<file path="src/rtl/mem_stage_pkg.sv">
// Shared pipeline flow types for the memory-access stage.
// Contents:
//   mem_width_t    - access width (BYTE, HALF, WORD)
//   mem_state_t    - memory FSM states (IDLE, REQ, DONE)
//   mem_ctrl_t     - memory control bits carried from decode
//   wb_ctrl_t      - writeback control bits
//   ex_mem_flow_t  - EX/MEM register contents
//   mem_wb_flow_t  - MEM/WB register contents
//   lane_offset()  - byte offset actually used inside the word for an access
package mem_stage_pkg;

    typedef enum logic [1:0] {
        BYTE = 2'd0,
        HALF = 2'd1,
        WORD = 2'd2
    } mem_width_t;

    typedef enum logic [1:0] {
        IDLE = 2'd0,
        REQ  = 2'd1,
        DONE = 2'd2
    } mem_state_t;

    // Writeback mux selector value that picks the link address (pc + 4).
    localparam logic [1:0] WB_SEL_PC_INCR = 2'd2;

    typedef struct packed {
        logic       mem_read;
        logic       mem_write;
        mem_width_t mem_width;
        logic       mem_unsigned;
    } mem_ctrl_t;

    typedef struct packed {
        logic       reg_write;
        logic [1:0] mem_to_reg;
    } wb_ctrl_t;

    typedef struct packed {
        logic [31:0] alu_result;
        logic [31:0] pc_incr;
        logic [31:0] pc_offset;
        logic [31:0] immediate;
        logic [31:0] rs2_data;
        logic [4:0]  rd_addr;
        mem_ctrl_t   mem_ctrl;
        wb_ctrl_t    wb_ctrl;
    } ex_mem_flow_t;

    typedef struct packed {
        logic [31:0] alu_result;
        logic [31:0] pc_incr;
        logic [31:0] mem_data;
        logic [4:0]  rd_addr;
        wb_ctrl_t    wb_ctrl;
        logic        misalign;
    } mem_wb_flow_t;

    // Misaligned halves/words are naturally aligned by dropping the
    // offending low address bits, so only the legal lane offset survives.
    function automatic logic [1:0] lane_offset(input mem_width_t width,
                                               input logic [1:0] addr_lo);
        logic [1:0] off;
        case (width)
            BYTE:    off = addr_lo;
            HALF:    off = {addr_lo[1], 1'b0};
            WORD:    off = 2'b00;
            default: off = 2'b00;
        endcase
        return off;
    endfunction

endpackage

</file>
<file path="src/rtl/mem_stage_align.sv">
// load_store_align: purely combinational byte-lane steering for the data
// memory port.
// Ports:
//   offset      in  2  - byte offset within the word (already aligned)
//   width       in     - access width
//   is_unsigned in  1  - zero-extend loads instead of sign-extending
//   store_data  in  32 - register value to store
//   load_word   in  32 - full word returned by memory
//   wstrb       out 4  - byte write strobes
//   wdata       out 32 - store data replicated across lanes
//   load_data   out 32 - selected and extended load value
module load_store_align
    import mem_stage_pkg::*;
(
    input  logic [1:0]  offset,
    input  mem_width_t  width,
    input  logic        is_unsigned,
    input  logic [31:0] store_data,
    input  logic [31:0] load_word,
    output logic [3:0]  wstrb,
    output logic [31:0] wdata,
    output logic [31:0] load_data
);

    logic [7:0]  byte_s;
    logic [15:0] half_s;

    // Store steering: replicate data into every lane, enable only the target lanes.
    always_comb begin
        wstrb = 4'h0;
        wdata = 32'h0;
        case (width)
            BYTE: begin
                wdata = {4{store_data[7:0]}};
                wstrb = 4'b0001 << offset;
            end
            HALF: begin
                wdata = {2{store_data[15:0]}};
                wstrb = 4'b0011 << {offset[1], 1'b0};
            end
            WORD: begin
                wdata = store_data;
                wstrb = 4'hF;
            end
            default: begin
                wdata = 32'h0;
                wstrb = 4'h0;
            end
        endcase
    end

    // Load lane selection from the returned word.
    always_comb begin
        byte_s = 8'h0;
        half_s = 16'h0;
        case (offset)
            2'd0:    byte_s = load_word[7:0];
            2'd1:    byte_s = load_word[15:8];
            2'd2:    byte_s = load_word[23:16];
            2'd3:    byte_s = load_word[31:24];
            default: byte_s = 8'h0;
        endcase
        if (offset[1]) begin
            half_s = load_word[31:16];
        end else begin
            half_s = load_word[15:0];
        end
    end

    // Load sign/zero extension.
    always_comb begin
        load_data = 32'h0;
        case (width)
            BYTE: begin
                if (is_unsigned) begin
                    load_data = {24'h0, byte_s};
                end else begin
                    load_data = {{24{byte_s[7]}}, byte_s};
                end
            end
            HALF: begin
                if (is_unsigned) begin
                    load_data = {16'h0, half_s};
                end else begin
                    load_data = {{16{half_s[15]}}, half_s};
                end
            end
            WORD:    load_data = load_word;
            default: load_data = 32'h0;
        endcase
    end

endmodule

</file>
<file path="src/rtl/mem_stage.sv">
// mem_stage: memory-access stage of the five-stage pipeline. Non-memory
// instructions flow through combinationally; loads and stores run a
// request/acknowledge transaction on the data-memory port while holding
// the front of the pipeline with stall.
// Optional build macro: MEM_MISALIGN_TRAP_EN - misaligned half/word
// accesses are flagged (outflow.misalign) and suppressed instead of being
// naturally aligned.
// Ports:
//   clk, rst        - clock, asynchronous active-high reset
//   inflow/in_valid - EX/MEM register contents and live flag
//   outflow/out_valid - MEM/WB contents and latch enable
//   stall           - freezes PC, IF/ID, ID/EX, EX/MEM
//   fwd_mem_data    - MEM-stage forwarding value (never load data)
//   dmem_*          - data-memory request/ack port
module mem_stage
    import mem_stage_pkg::*;
#(
    parameter int ADDR_W = 32
) (
    input  logic              clk,
    input  logic              rst,
    input  ex_mem_flow_t      inflow,
    input  logic              in_valid,
    output mem_wb_flow_t      outflow,
    output logic              out_valid,
    output logic              stall,
    output logic [31:0]       fwd_mem_data,
    output logic              dmem_req,
    output logic              dmem_we,
    output logic [ADDR_W-1:0] dmem_addr,
    output logic [3:0]        dmem_wstrb,
    output logic [31:0]       dmem_wdata,
    input  logic              dmem_ack,
    input  logic [31:0]       dmem_rdata
);

    mem_state_t        state_r;
    mem_state_t        next_state_s;
    logic [ADDR_W-1:0] addr_r;
    logic              we_r;
    logic [3:0]        wstrb_r;
    logic [31:0]       wdata_r;
    logic              req_r;
    logic [31:0]       load_buf_r;

    logic              mem_op_s;
    logic              misalign_s;
    logic              start_s;
    logic [1:0]        lane_off_s;
    logic [3:0]        wstrb_s;
    logic [31:0]       wdata_s;
    logic [31:0]       load_data_s;
    logic              unused_s;

    // Branch-target and immediate fields are consumed in earlier stages only.
    assign unused_s = ^{inflow.pc_offset, inflow.immediate};

    assign mem_op_s   = in_valid & (inflow.mem_ctrl.mem_read | inflow.mem_ctrl.mem_write);
    assign lane_off_s = lane_offset(inflow.mem_ctrl.mem_width, inflow.alu_result[1:0]);

`ifdef MEM_MISALIGN_TRAP_EN
    assign misalign_s = mem_op_s &
        (((inflow.mem_ctrl.mem_width == HALF) & inflow.alu_result[0]) |
         ((inflow.mem_ctrl.mem_width == WORD) & (inflow.alu_result[1:0] != 2'b00)));
`else
    assign misalign_s = 1'b0;
`endif

    assign start_s = (state_r == IDLE) & mem_op_s & ~misalign_s;

    load_store_align u_align (
        .offset      (lane_off_s),
        .width       (inflow.mem_ctrl.mem_width),
        .is_unsigned (inflow.mem_ctrl.mem_unsigned),
        .store_data  (inflow.rs2_data),
        .load_word   (load_buf_r),
        .wstrb       (wstrb_s),
        .wdata       (wdata_s),
        .load_data   (load_data_s)
    );

    // FSM state register.
    always_ff @(posedge clk or posedge rst) begin
        if (rst) begin
            state_r <= IDLE;
        end else begin
            state_r <= next_state_s;
        end
    end

    // FSM next-state logic; acks are only honoured while a request is open.
    always_comb begin
        next_state_s = state_r;
        case (state_r)
            IDLE: begin
                if (start_s) begin
                    next_state_s = REQ;
                end else begin
                    next_state_s = IDLE;
                end
            end
            REQ: begin
                if (dmem_ack) begin
                    next_state_s = DONE;
                end else begin
                    next_state_s = REQ;
                end
            end
            DONE:    next_state_s = IDLE;
            default: next_state_s = IDLE;
        endcase
    end

    // Bus registers: captured once at accept and held until the ack.
    always_ff @(posedge clk or posedge rst) begin
        if (rst) begin
            addr_r  <= {ADDR_W{1'b0}};
            we_r    <= 1'b0;
            wstrb_r <= 4'h0;
            wdata_r <= 32'h0;
        end else if (start_s) begin
            addr_r  <= {inflow.alu_result[ADDR_W-1:2], 2'b00};
            we_r    <= inflow.mem_ctrl.mem_write;
            wstrb_r <= inflow.mem_ctrl.mem_write ? wstrb_s : 4'h0;
            wdata_r <= inflow.mem_ctrl.mem_write ? wdata_s : 32'h0;
        end
    end

    // Request valid: raised on accept, dropped on ack (and asynchronously on reset).
    always_ff @(posedge clk or posedge rst) begin
        if (rst) begin
            req_r <= 1'b0;
        end else if (start_s) begin
            req_r <= 1'b1;
        end else if ((state_r == REQ) && dmem_ack) begin
            req_r <= 1'b0;
        end
    end

    // Read data is only valid alongside the ack, so it is captured then.
    always_ff @(posedge clk or posedge rst) begin
        if (rst) begin
            load_buf_r <= 32'h0;
        end else if ((state_r == REQ) && dmem_ack) begin
            load_buf_r <= dmem_rdata;
        end
    end

    assign dmem_req   = req_r;
    assign dmem_we    = we_r;
    assign dmem_addr  = addr_r;
    assign dmem_wstrb = wstrb_r;
    assign dmem_wdata = wdata_r;

    // Stage outputs: pass-through in IDLE, hold during REQ, result in DONE.
    always_comb begin
        stall               = 1'b0;
        out_valid           = 1'b0;
        outflow.alu_result  = inflow.alu_result;
        outflow.pc_incr     = inflow.pc_incr;
        outflow.mem_data    = 32'h0;
        outflow.rd_addr     = inflow.rd_addr;
        outflow.wb_ctrl     = inflow.wb_ctrl;
        outflow.misalign    = 1'b0;
        case (state_r)
            IDLE: begin
                if (mem_op_s && !misalign_s) begin
                    stall = 1'b1;
                end else begin
                    out_valid = in_valid;
                    if (misalign_s) begin
                        outflow.misalign          = 1'b1;
                        outflow.wb_ctrl.reg_write = 1'b0;
                    end else begin
                        outflow.misalign = 1'b0;
                    end
                end
            end
            REQ: begin
                stall = 1'b1;
            end
            DONE: begin
                out_valid = 1'b1;
                if (inflow.mem_ctrl.mem_read) begin
                    outflow.mem_data = load_data_s;
                end else begin
                    outflow.mem_data = 32'h0;
                end
            end
            default: begin
                stall     = 1'b0;
                out_valid = 1'b0;
            end
        endcase
    end

    // Forwarding value: link address for jumps, otherwise the ALU result.
    always_comb begin
        if (inflow.wb_ctrl.mem_to_reg == WB_SEL_PC_INCR) begin
            fwd_mem_data = inflow.pc_incr;
        end else begin
            fwd_mem_data = inflow.alu_result;
        end
    end

endmodule

</file>
<file path="config.mk">
export PLATFORM = asap7
export DESIGN_NAME = mem_stage
export DESIGN_NICKNAME = d
export VERILOG_FILES = /design/src/rtl/mem_stage_pkg.sv /design/src/rtl/mem_stage_align.sv /design/src/rtl/mem_stage.sv
export SDC_FILE = /design/constraint.sdc
export NUM_CORES = 1
export LEC_CHECK = 0
export BUFFER_PORTS_ARGS = -buffer_cell BUFx2_ASAP7_75t_R
export CAP_MARGIN = 20
export CORE_AREA = 1.2 1.2 16.2 16.4
export CORNER = TC
export CTS_CLUSTER_DIAMETER = 5
export DETAILED_ROUTE_END_ITERATION = 12
export DIE_AREA = 0 0 17.4 17.6
export PLACE_DENSITY = 0.81
export SYNTH_ARGS = -nofsm -noshare
export SYNTH_HDL_FRONTEND = slang
export SYNTH_SLANG_ARGS = --single-unit
</file>
<file path="constraint.sdc">
# times in ps, capacitances in fF
create_clock -name clk -period 310 [get_ports clk]
set_clock_uncertainty 15 [all_clocks]
set_input_delay 31 -clock clk [delete_from_list [all_inputs] [get_ports clk]]
set_output_delay 31 -clock clk [all_outputs]
set_load 10 [all_outputs]
</file>
# --- Word level (Yosys, flattened, before mapping) ---
# Index checks and enable logic that the tools add are counted.
word_totals:
  ff_bits: 102
  in_bits: 209
  out_inout_bits: 209
  word_cells: 47
classes:
  eq_ne: 8
  shift: 2
  n_mux: 22
  bitwise: 3
  n_reduce_logical: 5
ops:
  columns: ["cell", "n"]
  rows:
  - ["$mux W32", 6]
  - ["$pmux W32 S3", 2]
  - ["$pmux W8 S4", 1]
  - ["$mux W16", 1]
  - ["$pmux W4 S3", 1]
  - ["$eq A2 B2 Y1 const B", 5]
  - ["$pmux W2 S2", 2]
  - ["$eq A2 B1 Y1 const B", 3]
  - ["$logic_not A2 Y1", 3]
  - ["$mux W1", 5]
  - ["$mux W4", 1]
  - ["$pmux W1 S2", 2]
  - ["$shl A1 B2 Y4 const A", 1]
  - ["$shl A2 B2 Y4 const A", 1]
  - ["$and A1 B1 Y1", 2]
  - ["$mux W2", 1]
  - ["$reduce_bool A2 Y1", 1]
  - ["$logic_and A1 B1 Y1", 1]
  - ["$or A1 B1 Y1", 1]

# --- Depth between registers and ports, before layout ---
# Gate-level depths: netlist of the first run.
logic_depth:
  ltp_word: 8
  ltp_mapped: 7
  mapped_depth_nobuf: 5

# --- Modules after synthesis ---
# Synthesis of the first run repeated with hierarchy kept, for this count alone.
hier_totals:
  cells_unflattened: 803
  hier_area_um2: 97.817
by_module_without_submodules:
  columns: ["module", "n_inst", "cells_each", "area_per_inst_um2", "seq_area_each_um2"]
  rows:
  - ["mem_stage", 1, 639, 81.254, 38.666]
  - ["load_store_align", 1, 164, 16.563, 0.000]

# --- Least setup slack after synthesis of the first run ---
# Ideal clock, no wire load.
synth_path:
  path_kind: "reg-to-output"
  start: "register state_r[0]"
  end: "output port outflow[39] (netlist bit)"
  arrival_ps: 266.3
  required_ps: 264.0
  slack_ps: -2.3
  path_stages_with_launch: 6
  n_path_buf: 1
  cell_sequence: "DFFASRHQNx1 INVx1 OR4x1 OR4x2 BUFx6f NAND3x1"
synth_lines:
  columns: ["element", "line", "text"]
  rows:
  - ["start: declaration", "mem_stage.sv:37", "mem_state_t state_r;"]
  - ["start signal: assignment", "mem_stage.sv:87", "state_r <= next_state_s;"]
  - ["end: declaration", "mem_stage.sv:24", "output mem_wb_flow_t outflow,"]

==> impl_metrics.json, run 1 <==
{
  "p_leak_nw": 119,
  "first_pass_iters": 4,
  "crit_path_frequent_cell": "BUFx6f",
  "grt_max_degree": 56,
  "crit_fanout": 8,
  "hp-class": "in -> reg",
  "syn_area_per_cell_um2": 0.129,
  "drv_cap": 0,
  "crit_path_max_incr_delay_ps": 68,
  "vias_per_cell": 6.63,
  "grt_pass1_wl_mm": 4.67,
  "drt-initial-drc-count": 259,
  "core_area_um2": 222,
  "vias": 9308,
  "crit_type": "reg -> out",
  "htreeDepth": 3,
  "cts_buffers": 9,
  "cts_buffer_depth": 2,
  "setup_viol_count_final": 32,
  "num_io_pins": 418,
  "synth_compound_area_share_pct": 26.1,
  "grt_pass1_vias": 8666,
  "dieArea_um2": 306,
  "total_power_w": 0.00195,
  "period_share_pct": 122,
  "rsz0062_at_grt": "true",
  "final_common_cell": "BUFx2",
  "fillers": 1017,
  "finalHoldViolCount": 0,
  "synth_top_area_cell": "DFFASRHQNx1",
  "ir_drop_mv": 4.72,
  "die_x_um": 17.4,
  "crit_slowest_cell": "DFFASRHQNx1",
  "p_comb_share_pct": 56.5,
  "port_buffers": 338,
  "post_dp_cell_area_um2": 119,
  "fmax_mhz": 2650,
  "clock_power_share_pct": 11.5,
  "ys_warn_count": 1,
  "period_needed_ps": 377,
  "start_util_pct": 41.5,
  "synth_cell_types": 32,
  "end_kind": "output pin",
  "maxSlewViolCount": 0,
  "rows": 55,
  "async_reset_ff_share_pct": 100,
  "tightest_slew_ps": 125,
  "finalInstanceArea_um2": 140,
  "synth_area_um2": 92.1,
  "post-route-util_pct": 62.9,
  "p_int_w": 0.00103,
  "path_clk_slew_ps": 33,
  "synthSimpleGateAreaFrac_pct": 17.4,
  "syn_to_final_growth_pct": 51.7,
  "wl_mm": 3.15,
  "synth_comb_area_leader": "compound AO/OA/AOI/OAI gates",
  "critPathLaunchType": "flop",
  "yosys_most_used_dff": "DFFASRHQNx1",
  "synth.top_cell.area_share_pct": 42.0,
  "status": "finished, violations left",
  "cellPowerDensity_mw_per_mm2": 14000,
  "fp.dieH_um": 17.6,
  "synth_xor_area_share_pct": 0,
  "slew_headroom_pct": 60.9,
  "cts_tree": "done",
  "switching_power_w": 0.000918,
  "seqPwrFrac_pct": 31.9,
  "violations": "setup timing",
  "worst-endpoint-required_ps": 264,
  "synthAdderAreaFrac_pct": 0,
  "cts_root_buf": "BUFx4",
  "crit_chain": "AND2x2 -> AO21x1 -> OR4x2 -> BUFx6f -> OA21x2 -> NAND2x1 -> BUFx6f",
  "clkSinkCount": 102,
  "clk_latency_ps": 68,
  "timing.final.ws_setup_ps": -66.7,
  "swShare_pct": 47.1,
  "track_usage_pct": 12.0,
  "gp_congestion": 0.593,
  "synth-seq-cells": 102,
  "hpwl_mm": 2.19,
  "grt-ovfl-total": 0,
  "synthCells": 716,
  "diodes": 0,
  "fin_nets": 1498,
  "drc_errors": 0,
  "ant_nets": 0,
  "seq_area_frac_synth_pct": 42.0,
  "drive_above_1_share_pct": 60.2,
  "ys_top_cells_by_area": "DFFASRHQNx1 (42%), OA21x2 (10%), BUFx2 (9.4%)",
  "final_cell_mix": "BUFx2 (503), DFFASRHQNx1 (102), TIEHIx1 (102), OA21x2 (91), INVx1 (87)",
  "wl_per_cell_um": 2.24,
  "worstPathArrival_ps": 331
}
[Yosys cell counts, types with 2 or more instances]
cell,number
AO21x1,70
OA211x2,2
OA21x2,91
NAND2x2,9
AND2x2,21
OAI21x1,2
BUFx2,119
DFFASRHQNx1,102
AO32x1,26
NAND3x1,2
AOI21x1,9
OA222x2,7
INVx1,90
AO22x1,8
AND3x1,43
OR3x1,8
OR4x1,2
BUFx6f,2
OAI22x1,10
NAND2x1,43
OR2x2,39
[final cells by class]
class / count / area, um^2 / share of cell area, %
clock inverter: 6 / 1.06 / 0.762
clock buffer: 10 / 1.12 / 0.803
sequential: 102 / 38.7 / 27.7
timing repair buffer: 581 / 46.4 / 33.2
tap: 110 / 3.21 / 2.30
inverter: 91 / 4.10 / 2.93
multi-input combinational: 399 / 40.6 / 29.0
tie: 105 / 4.59 / 3.29
[power groups by stage]
stage                     combinational (W)  sequential [W]  clock [W]
after floorplan                    0.000785        0.000624          0
after global routing                0.00113        0.000630   0.000240
after detailed placement           0.000989        0.000632          0
after CTS                           0.00109        0.000621   0.000229
after global placement             0.000983        0.000631          0
final                               0.00110        0.000623   0.000225
[worst max-delay path, delay by kind of cell (launching register included)]
kind                   cells  cell delay, ps
AOI/OAI and AO/OA          2              47
DFF                        1              68
and+or+nand+nor            3              95
buffers and inverters      2              52
[routing by layer]
layer / part of all wire (%) / wire length [um] / track usage [%]
M5: 5.8 / 184 / 4.02
M2: 31 / 973 / 24.0
M7: 0 / 0 / 0
M4: 14 / 439 / 4.22
M6: 0 / 0 / 0
M3: 49 / 1550 / 26.0
[cell families after synthesis]
| family | Yosys count |
|---|---|
| other | 2 |
| AO/OA/AOI/OAI | 227 |
| buffers and inverters | 213 |
| AND/OR/NAND/NOR | 172 |
| flip-flops | 102 |
[through the flow]
stage	TNS [ps]	instances	hold slack [ps]	setup slack [ps]
after global placement	-66.1	1182	36.3	-6.28
after detailed placement	-85.5	1182	36.8	-7.46
final	-1719	1404	4.31	-66.7
after CTS	-1758	1398	0.189	-66.1
after global routing	-2046	1404	0.333	-75.5
after floorplan	0	819	25.2	0.926
[registers in the layout, indices dropped and copies added (netlist names)]
signal      flops
dmem_wdata     32
load_buf_r     32
dmem_addr      30
dmem_wstrb      4
state_r         2
dmem_req        1
dmem_we         1
[worst paths after layout]
path                                                    to  depth (start not counted)  slack, ps                  startpoint
worst min-delay path             dmem_addr[22]$_DFFE_PP0P_                          4          4                 inflow[163]
max in group asynchronous        dmem_addr[21]$_DFFE_PP0P_                          5        219                         rst
worst max-delay path                           outflow[25]                          7        -67  load_buf_r[31]$_DFFE_PP0P_
min in group asynchronous        load_buf_r[1]$_DFFE_PP0P_                          5          8                         rst
worst max register to register  load_buf_r[20]$_DFFE_PP0P_                          7          5        state_r[1]$_DFF_PP0_
worst min register to register   dmem_wstrb[3]$_DFFE_PP0P_                          1         44   dmem_wstrb[3]$_DFFE_PP0P_
[timing repair]
action / CTS / global route
setup buffers: 3 / 4
resized for setup: 111 / 8
setup endpoints to repair: 33 / 33
cloned: 2 / 0
pin swaps: 7 / 12
endpoints found under the hold margin: 124 / 3
hold buffers: 195 / 3
Note: power is estimated with default switching activity, not from simulation.
==> run 2, diff against run 1 <==
- SKIP_LAST_GASP: default -> 1
==> impl_metrics.json, run 2 (synthesis results as in run 1) <==
{
  "tightest_slew_ps": 123,
  "port_buffers": 338,
  "cts_tree": "done",
  "final_cell_mix": "BUFx2 (503), DFFASRHQNx1 (102), TIEHIx1 (102), OA21x2 (91), INVx1 (87)",
  "fin_nets": 1498,
  "cts_root_buf": "BUFx4",
  "path_clk_slew_ps": 33,
  "track_usage_pct": 12.0,
  "cts_buffer_depth": 2,
  "violations": "setup timing",
  "start_util_pct": 41.5,
  "clk_latency_ps": 67,
  "m2_length_um": 969,
  "grt_max_degree": 56,
  "period_needed_ps": 377,
  "dr.max_layer_used": "M5",
  "wl_m4_um": 436,
  "rows": 55,
  "grt_pass1_vias": 8663,
  "status": "finished, violations left",
  "final_common_cell": "BUFx2",
  "vias_per_cell": 6.60,
  "vias": 9272,
  "post-route-util_pct": 62.9,
  "drv_cap": 0,
  "first_pass_iters": 4,
  "drt-initial-drc-count": 243,
  "finalInstanceArea_um2": 140,
  "drive_above_1_share_pct": 60.1,
  "period_share_pct": 122,
  "fp.dieH_um": 17.6,
  "slew_headroom_pct": 61.4,
  "worstPathArrival_ps": 331,
  "post_dp_cell_area_um2": 119,
  "grt-ovfl-total": 0,
  "hpwl_mm": 2.19,
  "syn_to_final_growth_pct": 51.6,
  "clkSinkCount": 102,
  "drc_errors": 0,
  "ir_drop_mv": 4.72,
  "grt_pass1_wl_mm": 4.67,
  "wl_per_cell_um": 2.24,
  "core_area_um2": 222,
  "finalHoldViolCount": 0,
  "cellPowerDensity_mw_per_mm2": 14000,
  "diodes": 0,
  "fmax_mhz": 2650,
  "p_leak_nw": 119,
  "rsz0062_at_grt": "true",
  "num_io_pins": 418,
  "die_x_um": 17.4,
  "crit_type": "reg -> out",
  "dieArea_um2": 306,
  "ant_nets": 0,
  "worst-endpoint-required_ps": 264,
  "timing.final.ws_setup_ps": -67.3,
  "wl_mm": 3.15,
  "maxSlewViolCount": 0,
  "critPathLaunchType": "flop",
  "crit_fanout": 8,
  "gp_congestion": 0.593,
  "end_kind": "output pin",
  "setup_viol_count_final": 32,
  "htreeDepth": 3,
  "cts_buffers": 9,
  "dr_wl_m3_mm": 1.56,
  "hp-class": "in -> reg"
}
run 2: cell type report:
type,count,area [um^2]
Inverter,91,4.10
Multi-Input combinational cell,399,40.5
Tie cell,105,4.59
Clock inverter,6,1.06
Clock buffer,10,1.12
Fill cell,1017,82.4
Timing Repair Buffer,581,46.4
Sequential cell,102,38.7
Tap cell,110,3.21
run 2: repair_timing:
action                                  in CTS  in global routing
pin swaps                                    7                 11
setup buffers                                3                  4
endpoints found under the setup margin      33                 33
hold endpoints to repair                   124                  3
cloned                                       2                  0
gates resized for setup                    111                  7
hold buffers                               195                  3
run 2: worst paths after layout:
kind / start / to / slack (ps) / cells past startpoint
min reg2reg: dmem_wstrb[3]$_DFFE_PP0P_ / dmem_wstrb[3]$_DFFE_PP0P_ / 44 / 1
max in group asynchronous: rst / dmem_addr[21]$_DFFE_PP0P_ / 219 / 5
max: load_buf_r[31]$_DFFE_PP0P_ / outflow[25] / -67 / 7
min in group asynchronous: rst / load_buf_r[1]$_DFFE_PP0P_ / 9 / 5
max reg2reg: state_r[1]$_DFF_PP0_ / load_buf_r[20]$_DFFE_PP0P_ / 6 / 7
min: inflow[163] / dmem_addr[22]$_DFFE_PP0P_ / 4 / 4
run 2: critical path, stage by stage, from the launching register on:
cell and delay (ps):
DFFASRHQNx1 68, AND2x2 27, AO21x1 26, OR4x2 51
BUFx6f 27, OA21x2 21, NAND2x1 16, BUFx6f 25
run 2: per-layer routing:
layer,vias to the layer above,track usage [%]
M5,0,4.02
M6,0,0
M4,188,4.22
M7,-,0
M3,925,26.0
M1,3363,-
M2,4796,24.0
run 2: metrics by stage:
stage          cells  worst slack, ps  TNS, ps  hold WS, ps  total power, W
2_1_floorplan    819            0.926        0         25.2         0.00141
3_3_place_gp    1182            -6.28    -66.1         36.3         0.00161
3_5_place_dp    1182            -7.46    -85.5         36.8         0.00162
4_1_cts         1398            -66.1    -1758        0.189         0.00194
5_1_grt         1404            -75.5    -2047        0.333         0.00200
6_report        1404            -67.3    -1723         4.24         0.00195
run 2: power breakdown:
part / switching (W) / internal, W / total (W)
Clock: 0.000145 / 0.0000792 / 0.000224
Sequential: 0.0000816 / 0.000542 / 0.000623
Combinational: 0.000692 / 0.000411 / 0.00110
Total: 0.000919 / 0.00103 / 0.00195
